File: config.mk
export PLATFORM = asap7
export DESIGN_NAME = rv32_hazard_unit
export DESIGN_NICKNAME = d
export VERILOG_FILES = /design/src/rtl/rv32_hazard_unit.sv
export SDC_FILE = /design/constraint.sdc
export NUM_CORES = 1
export LEC_CHECK = 0
export ABC_AREA = 1
export BUFFER_PORTS_ARGS = -buffer_cell BUFx2_ASAP7_75t_R
export CORE_ASPECT_RATIO = 0.6
export CORE_MARGIN = 1
export CORE_UTILIZATION = 45
export CORNER = WC
export DETAILED_ROUTE_END_ITERATION = 6
export GPL_TIMING_DRIVEN = 0
export PLACE_DENSITY = 0.74
export SYNTH_ARGS = -nofsm -noshare
export SYNTH_HDL_FRONTEND = slang
export SYNTH_SLANG_ARGS = --single-unit
File: constraint.sdc
# times in ps, capacitances in fF
create_clock -name clk -period 800 [get_ports clk]
set_clock_uncertainty 15 [all_clocks]
set_input_delay 80 -clock clk [delete_from_list [all_inputs] [get_ports clk]]
set_output_delay 80 -clock clk [all_outputs]
set_load 3 [all_outputs]
File: src/rtl/rv32_hazard_unit.sv
// Hazard detection and operand forwarding for the rv32 in-order pipeline.
// Optional stall/forward statistics counters are enabled by defining RV32_HAZARD_STATS_EN.
module rv32_hazard_unit #(
  parameter int XLEN       = 32,
  parameter int DEPTH      = 3,
  parameter int LOAD_STAGE = 2
) (
  input  logic                  clk,
  input  logic                  reset_n,
  input  logic                  issue_valid_in,
  input  logic                  flush_in,
  input  logic [4:0]            rs1_in,
  input  logic [4:0]            rs2_in,
  input  logic                  rs1_used_in,
  input  logic                  rs2_used_in,
  input  logic [4:0]            rd_in,
  input  logic                  rd_writeback_in,
  input  logic                  mem_read_en_in,
  input  logic [XLEN-1:0]       rs1_value_in,
  input  logic [XLEN-1:0]       rs2_value_in,
  input  logic [DEPTH*XLEN-1:0] stage_result_in,
  output logic                  stall_out,
  output logic [XLEN-1:0]       rs1_value_out,
  output logic [XLEN-1:0]       rs2_value_out,
  output logic                  rs1_fwd_out,
  output logic                  rs2_fwd_out,
`ifdef RV32_HAZARD_STATS_EN
  output logic [31:0]           stall_count_out,
  output logic [31:0]           fwd_count_out,
`endif
  output logic [DEPTH-1:0]      slot_valid_out
);

  logic [DEPTH-1:0]      valid_q, valid_d;
  logic [DEPTH-1:0]      wb_q, wb_d;
  logic [DEPTH-1:0]      load_q, load_d;
  logic [DEPTH-1:0][4:0] rd_q, rd_d;

  logic            accept_s;
  logic            rs1_hit_s, rs1_haz_s, rs2_hit_s, rs2_haz_s;
  logic [XLEN-1:0] rs1_fwd_val_s, rs2_fwd_val_s;

  // Scan oldest to youngest so the youngest matching slot overrides; returns {hit, load_hazard, value}.
  function automatic logic [XLEN+1:0] resolve(
    input logic [4:0]            rs,
    input logic                  used,
    input logic [DEPTH-1:0]      valid,
    input logic [DEPTH-1:0]      wb,
    input logic [DEPTH-1:0]      load,
    input logic [DEPTH-1:0][4:0] rd,
    input logic [DEPTH*XLEN-1:0] results
  );
    logic [XLEN+1:0] res;
    res = {1'b0, 1'b0, {XLEN{1'b0}}};
    for (int i = DEPTH - 1; i >= 0; i--) begin
      if (valid[i] && wb[i] && (rd[i] == rs) && (rs != 5'd0) && used) begin
        res = {1'b1, (load[i] && (i < LOAD_STAGE)), results[i*XLEN +: XLEN]};
      end else begin
        res = res;
      end
    end
    return res;
  endfunction

  // Operand lookup against the shadow pipeline.
  always_comb begin
    {rs1_hit_s, rs1_haz_s, rs1_fwd_val_s} =
      resolve(rs1_in, rs1_used_in, valid_q, wb_q, load_q, rd_q, stage_result_in);
    {rs2_hit_s, rs2_haz_s, rs2_fwd_val_s} =
      resolve(rs2_in, rs2_used_in, valid_q, wb_q, load_q, rd_q, stage_result_in);
  end

  // Operand selection and stall generation.
  always_comb begin
    stall_out     = 1'b0;
    rs1_value_out = rs1_value_in;
    rs2_value_out = rs2_value_in;
    rs1_fwd_out   = 1'b0;
    rs2_fwd_out   = 1'b0;
    if (issue_valid_in) begin
      stall_out = (rs1_hit_s && rs1_haz_s) || (rs2_hit_s && rs2_haz_s);
      if (rs1_hit_s && !rs1_haz_s) begin
        rs1_value_out = rs1_fwd_val_s;
        rs1_fwd_out   = 1'b1;
      end else begin
        rs1_value_out = rs1_value_in;
        rs1_fwd_out   = 1'b0;
      end
      if (rs2_hit_s && !rs2_haz_s) begin
        rs2_value_out = rs2_fwd_val_s;
        rs2_fwd_out   = 1'b1;
      end else begin
        rs2_value_out = rs2_value_in;
        rs2_fwd_out   = 1'b0;
      end
    end else begin
      stall_out = 1'b0;
    end
  end

  // Shadow pipeline advance; a stall or flush injects a bubble while older slots keep moving.
  always_comb begin
    accept_s = issue_valid_in && !stall_out && !flush_in;
    valid_d  = {valid_q[DEPTH-2:0], accept_s};
    wb_d     = {wb_q[DEPTH-2:0], rd_writeback_in};
    load_d   = {load_q[DEPTH-2:0], mem_read_en_in};
    rd_d     = {rd_q[DEPTH-2:0], rd_in};
  end

  // Shadow pipeline registers.
  always_ff @(posedge clk or negedge reset_n) begin
    if (!reset_n) begin
      valid_q <= {DEPTH{1'b0}};
      wb_q    <= {DEPTH{1'b0}};
      load_q  <= {DEPTH{1'b0}};
      rd_q    <= {(DEPTH*5){1'b0}};
    end else begin
      valid_q <= valid_d;
      wb_q    <= wb_d;
      load_q  <= load_d;
      rd_q    <= rd_d;
    end
  end

  assign slot_valid_out = valid_q;

`ifdef RV32_HAZARD_STATS_EN
  logic [31:0] stall_count_q, stall_count_d;
  logic [31:0] fwd_count_q, fwd_count_d;

  // Saturating statistics counters.
  always_comb begin
    if (stall_out && (stall_count_q != 32'hFFFF_FFFF)) begin
      stall_count_d = stall_count_q + 32'd1;
    end else begin
      stall_count_d = stall_count_q;
    end
    if (accept_s && (rs1_fwd_out || rs2_fwd_out) && (fwd_count_q != 32'hFFFF_FFFF)) begin
      fwd_count_d = fwd_count_q + 32'd1;
    end else begin
      fwd_count_d = fwd_count_q;
    end
  end

  // Statistics registers.
  always_ff @(posedge clk or negedge reset_n) begin
    if (!reset_n) begin
      stall_count_q <= 32'd0;
      fwd_count_q   <= 32'd0;
    end else begin
      stall_count_q <= stall_count_d;
      fwd_count_q   <= fwd_count_d;
    end
  end

  assign stall_count_out = stall_count_q;
  assign fwd_count_out   = fwd_count_q;
`endif

endmodule

==> impl_metrics.yaml, run 1 <==
logic_synthesis:
  avgSynthCellArea_um2: 0.110
  synth_area_um2: 84.9
  ys_ff_latch: 23
  yosys.area.top_type: "OAI21x1"
  synthCells: 773
  synth_top_area_share_pct: 21.7
  synthTopCellsByArea: "OAI21x1, NAND2x1, DFFASRHQNx1, AOI21x1, NOR2x1"
  synth_warnings: 1
  ys_seq_area_share_pct: 10.3
  ys_types: 30
sta:
  slew_violations: 0
  maxSlewHeadroom_pct: 47.7
  finalSetupViolCount: 0
  worst_slew_pin_slew_ps: 167
  timing.final.crit_share_pct: 96.2
  setup_ws_ps: 30.7
  hold_viol: 0
  post-route-min-period_ps: 769
  fmax_ghz: 1.30
  rsz0062_at_grt: "false"
  tns_ps: 0
detailed_routing:
  ant_nets: 0
  drc: 0
  num_vias: 7914
  routed_wl_um: 2590
  dr.pass1.iters: 3
  vias_per_cell: 6.98
  drt-initial-drc-count: 69
  wl_per_cell_um: 2.29
die:
  start_util_pct: 45.6
  die_height_um: 12.6
  die_area_um2: 249
  coreArea_um2: 186
  ios: 253
  row_count: 39
  chipWidth_um: 19.7
cts:
  clk_latency_ps: 78
  clock-sinks: 23
  cts.path.max_buffers: 2
  htree_levels: 1
  clk_pin_slew_ps: 42
  cts_tree: "done"
  root_buffer: "BUFx4"
  cts_buffers: 3
global_route:
  grt_pass1_wl_um: 3840
  track_usage_pct: 12.2
  grt_pass1_vias: 7104
  grt-ovfl-total: 0
  grt_max_degree: 24
cells_and_area:
  fillCellCount: 1120
  antennaDiodeCount: 0
  drive_gt1_share_pct: 39.1
  final_common_cell: "BUFx2"
  layout_common_cells: "BUFx2, OAI21x1, NAND2x1"
  num-nets-final: 1239
  syn_to_final_growth_pct: 26.4
power_and_ir_drop:
  ir_worst_vdd_mv: 0.774
  p_per_area_nw_per_um2: 924
  cellLeakagePower_uw: 1.30
outcome:
  status: "complete, no violations"
critical_path:
  cp-start-kind: "register"
  cp_cell_sequence: "BUFx3 -> XNOR2x2 -> NOR2x1 -> NAND2x1 -> NOR2x1 -> NOR3x2 -> NOR3x2 -> BUFx6f -> NAND2x1 -> NAND2x1 -> BUFx2"
  cpPeakStageDelay_ps: 119
  cp_common_cell: "NAND2x1"
  endpoint_kind: "output port"
  crit_type: "reg2out"
  worstPathRequired_ps: 705
  worstPathMaxFanout: 10
  crit_arrival_ps: 674
  crit_slowest_cell: "DFFASRHQNx1"
placement:
  place.gp.congestion: 0.604
  pre_cts_ws_ps: 93.7
  io_buffer_count: 247
  place_hpwl_um: 2230
job:
  drv_cap: 0
hold_path:
  worstHoldPathType: "in2async"
-- registers in the layout (all words and copies together) (netlist names) --
register	cells
load_q	2
rd_q	5
rd_d	10
slot_valid_out	3
wb_q	3
-- cell usage after synthesis --
cell type and n:
OAI21x1 158, NAND2x1 135, INVx1 86, AOI21x1 72
NOR2x1 70, BUFx2 36, AND2x2 35, NAND3x1 33
DFFASRHQNx1 23, XOR2x2 23, XNOR2x2 17, NOR3x1 16
AND3x1 13, AO21x1 12, BUFx3 11, NAND2x2 6
OR2x2 4, BUFx4f 3, INVx2 3, NOR2x2 3
AND4x1 2, BUFx6f 2, NOR3x2 2, OA21x2 2
AOI22x1 1, BUFx12f 1, NAND3x2 1, OA22x2 1
OAI22x1 1, TIEHIx1 1
-- per-stage QoR --
step           utilization, %  instance area (µm²)  cells  power, µW  hold WS [ps]
5_1_grt                  57.7                  107   1133        103         0.936
2_1_floorplan               -                 85.8    795       60.1          36.8
6_report                 57.7                  107   1133       99.1          3.50
4_1_cts                  57.6                  107   1132       99.2          4.61
3_3_place_gp             57.1                  106   1120       83.8          71.8
3_5_place_dp             57.1                  106   1120       84.1          71.9
-- worst max-delay path, delay by kind of cell, from the launching register on --
family	cells	cell delay, ps
AND/OR/NAND/NOR	7	277
XOR/XNOR	1	54
flip-flops	1	119
buffers and inverters	3	137
-- worst paths after layout --
path                                 start  depth (start not counted)  slack (ps)                end
max                                rd_d[7]                         11          31  rs1_value_out[21]
min                                reset_n                          1           3           rd_q[13]
max reg2reg                        rd_d[5]                          8         257  slot_valid_out[0]
min reg2reg                        wb_q[1]                          1          75            wb_q[2]
max in group asynchronous          reset_n                          1         724           rd_d[11]
min in group clk           rd_writeback_in                          2           5            wb_q[0]
-- layout make-up --
class | instances | area [µm²] | area share [%]
multi-input cells | 607 | 67.8 | 63.2
repair buffers | 256 | 18.7 | 17.4
flip-flops and latches | 23 | 8.72 | 8.13
plain buffers | 53 | 4.49 | 4.19
inverters | 89 | 3.94 | 3.67
well taps | 78 | 2.27 | 2.12
tie cells | 23 | 1.01 | 0.938
clock buffers | 3 | 0.306 | 0.285
clock inverters | 1 | 0.0875 | 0.0815
-- logic make-up after synthesis --
logic type	Yosys count	share of synthesized area [%]
AND/OR/NAND/NOR	320	38.6
flip-flops	23	10.3
XOR/XNOR	40	7.56
other	1	0.0515
AO/OA/AOI/OAI	247	33.6
buffers and inverters	142	9.93
-- power by group --
part           switching, µW  internal, µW  leakage [µW]
sequential              1.57          22.0        0.0565
clock                   8.88          5.84       0.00636
combinational           31.9          27.6          1.24
total                   42.4          55.4          1.30
-- repair_timing --
item,CTS,global route
endpoints found under the setup margin,0,30
resized for setup,0,2
hold endpoints to repair,8,0
hold buffers,8,0
setup buffers,0,1
-- per-layer routing --
metal / global-route usage, % / routed length [µm] / vias to the layer above
M1: - / - / 3032
M2: 32.7 / 1080 / 4074
M3: 18.6 / 959 / 677
M4: 6.15 / 438 / 131
M5: 3.22 / 118 / 0
M6: 0 / 0 / 0
M7: 0 / 0 / -
Power figures use the tool's default switching activity.
==> inputs of run 2 (changes only) <==
RECOVER_POWER = 100   (was default)
SLEW_MARGIN = 20   (was default)
==> run 2 against run 1 <==
- largest power group unchanged
- sequential share of layout area hardly changed
- non-clock buffer count stayed put
- sequential cell count stayed put
- sequential power hardly changed
- setup slack worse by 3.5 ps
- global-route usage stayed put
- wire length is 0.31% higher
- fmax is 0.45% lower
- critical path depth stayed put
- die area stayed put
==> impl_metrics.yaml, run 2 (synthesis results as in run 1) <==
outcome:
  status: "complete, no violations"
power_and_ir_drop:
  switching_share_pct: 42.8
  p_per_area_nw_per_um2: 925
  seqPwrFrac_pct: 23.8
  cellLeakagePower_uw: 1.30
  switching_power_uw: 42.4
  p_comb_share_pct: 61.3
  intPower_uw: 55.4
  design_power_total_uw: 99.1
  clkPwrFrac_pct: 14.9
  ir_worst_vdd_mv: 0.774
sta:
  hold_viol: 0
  fmax_ghz: 1.29
  rsz0062_at_grt: "false"
  slew_violations: 0
  finalSetupViolCount: 0
  timing.final.crit_share_pct: 96.6
  tns_ps: 0
  maxSlewHeadroom_pct: 48.1
  worst_slew_pin_slew_ps: 166
  post-route-min-period_ps: 773
critical_path:
  r2r-end: "slot_valid_out[0]"
  endpoint_kind: "output port"
  critPathLaunch: "rd_d[7]"
  r2r_start: "rd_d[5]"
  crit_arrival_ps: 678
  worstPathMaxFanout: 10
  cp-start-kind: "register"
  ff2ff_setup_slack_ps: 259
  ff2ff_path_depth: 8
  endpoint: "rs1_value_out[16]"
  crit_type: "reg2out"
  worstPathRequired_ps: 705
global_route:
  track_usage_pct: 12.2
  grt_max_degree: 24
  grt-ovfl-total: 0
  grt_pass1_wl_um: 3840
  grt_pass1_vias: 7104
cells_and_area:
  regArea_um2: 8.72
  syn_to_final_growth_pct: 26.3
  drive_gt1_share_pct: 39.1
  fillCellCount: 1126
  final_util_pct: 57.6
  num-nets-final: 1239
  layout_common_cells: "BUFx2, OAI21x1, NAND2x1"
  largest_reg_flops: 10
  final_common_cell: "BUFx2"
  multiInputGateArea_um2: 67.8
  antennaDiodeCount: 0
detailed_routing:
  num_vias: 7955
  drc: 0
  dr.pass1.iters: 4
  drt-initial-drc-count: 68
  ant_nets: 0
  wl_per_cell_um: 2.30
  vias_per_cell: 7.02
  routed_wl_um: 2600
hold_path:
  worstHoldPathType: "in2async"
die:
  chipWidth_um: 19.7
  coreArea_um2: 186
  die_height_um: 12.6
  row_count: 39
  die_area_um2: 249
  ios: 253
  start_util_pct: 45.6
placement:
  place_hpwl_um: 2230
  io_buffer_count: 247
  place.gp.congestion: 0.604
cts:
  cts.path.max_buffers: 2
  clk_pin_slew_ps: 42
  cts_tree: "done"
  clk_latency_ps: 78
  clock-sinks: 23
  root_buffer: "BUFx4"
  cts_buffers: 3
  htree_levels: 1
job:
  drv_cap: 0
-- run 2: cell count changes in the layout (fill, tap and decap cells not counted) --
cell    change
BUFx2       +4
BUFx3       -2
BUFx4f      -2
-- run 2: stage by stage --
| stage | cell area [µm²] | instances | hold WS [ps] | setup slack (ps) |
|---|---|---|---|---|
| floorplan | 85.8 | 795 | 36.8 | 211 |
| global placement | 106 | 1120 | 71.8 | 93.6 |
| detailed placement | 106 | 1120 | 71.9 | 93.7 |
| CTS | 107 | 1132 | 4.61 | 17.7 |
| global route | 107 | 1133 | 0.936 | 5.13 |
| finish | 107 | 1133 | 3.10 | 27.2 |
-- run 2: routing by layer --
metal	global-route usage, %	wire, µm	vias to the layer above
M5	3.22	117	0
M7	0	0	-
M1	-	-	3032
M4	6.15	441	133
M2	32.7	1080	4111
M6	0	0	0
M3	18.6	962	679
-- run 2: repair_timing --
action | CTS | global route
hold buffers | 8 | 0
gates resized for setup | 0 | 2
setup endpoints to repair | 0 | 30
setup buffers | 0 | 1
hold endpoints to repair | 8 | 0
-- run 2: critical path: stages, from the launching register on --
cell	delay, ps
DFFASRHQNx1	119
BUFx2	48
XNOR2x2	55
NOR2x1	31
NAND2x1	22
NOR2x1	60
NOR3x2	68
NOR3x2	58
BUFx6f	54
NAND2x1	23
NAND2x1	18
BUFx2	37
-- run 2: area by class of cell --
| cell class | count | area share (%) |
|---|---|---|
| Sequential cell | 23 | 8.14 |
| Clock inverter | 1 | 0.0816 |
| Multi-Input combinational cell | 607 | 63.3 |
| Buffer | 53 | 4.10 |
| Clock buffer | 3 | 0.286 |
| Tie cell | 23 | 0.939 |
| Timing Repair Buffer | 256 | 17.4 |
| Tap cell | 78 | 2.12 |
| Inverter | 89 | 3.67 |
-- run 2: power groups by stage --
stage / combinational [µW] / sequential [µW] / clock, µW
2_1_floorplan: 36.1 / 24.0 / 0
3_3_place_gp: 59.6 / 24.2 / 0
3_5_place_dp: 59.9 / 24.2 / 0
4_1_cts: 60.6 / 23.6 / 15.0
5_1_grt: 63.4 / 23.7 / 15.9
6_report: 60.8 / 23.6 / 14.7
-- run 2: how the worst min path moves through the flow --
stage,startpoint,end,cells past startpoint
2_1_floorplan,reset_n,load_q[0],0
3_3_place_gp,rd_in[4],rd_d[9],1
3_5_place_dp,rd_in[0],rd_d[5],1
4_1_cts,rd_in[0],rd_d[5],2
5_1_grt,rd_writeback_in,wb_q[0],2
6_report,reset_n,rd_q[13],1
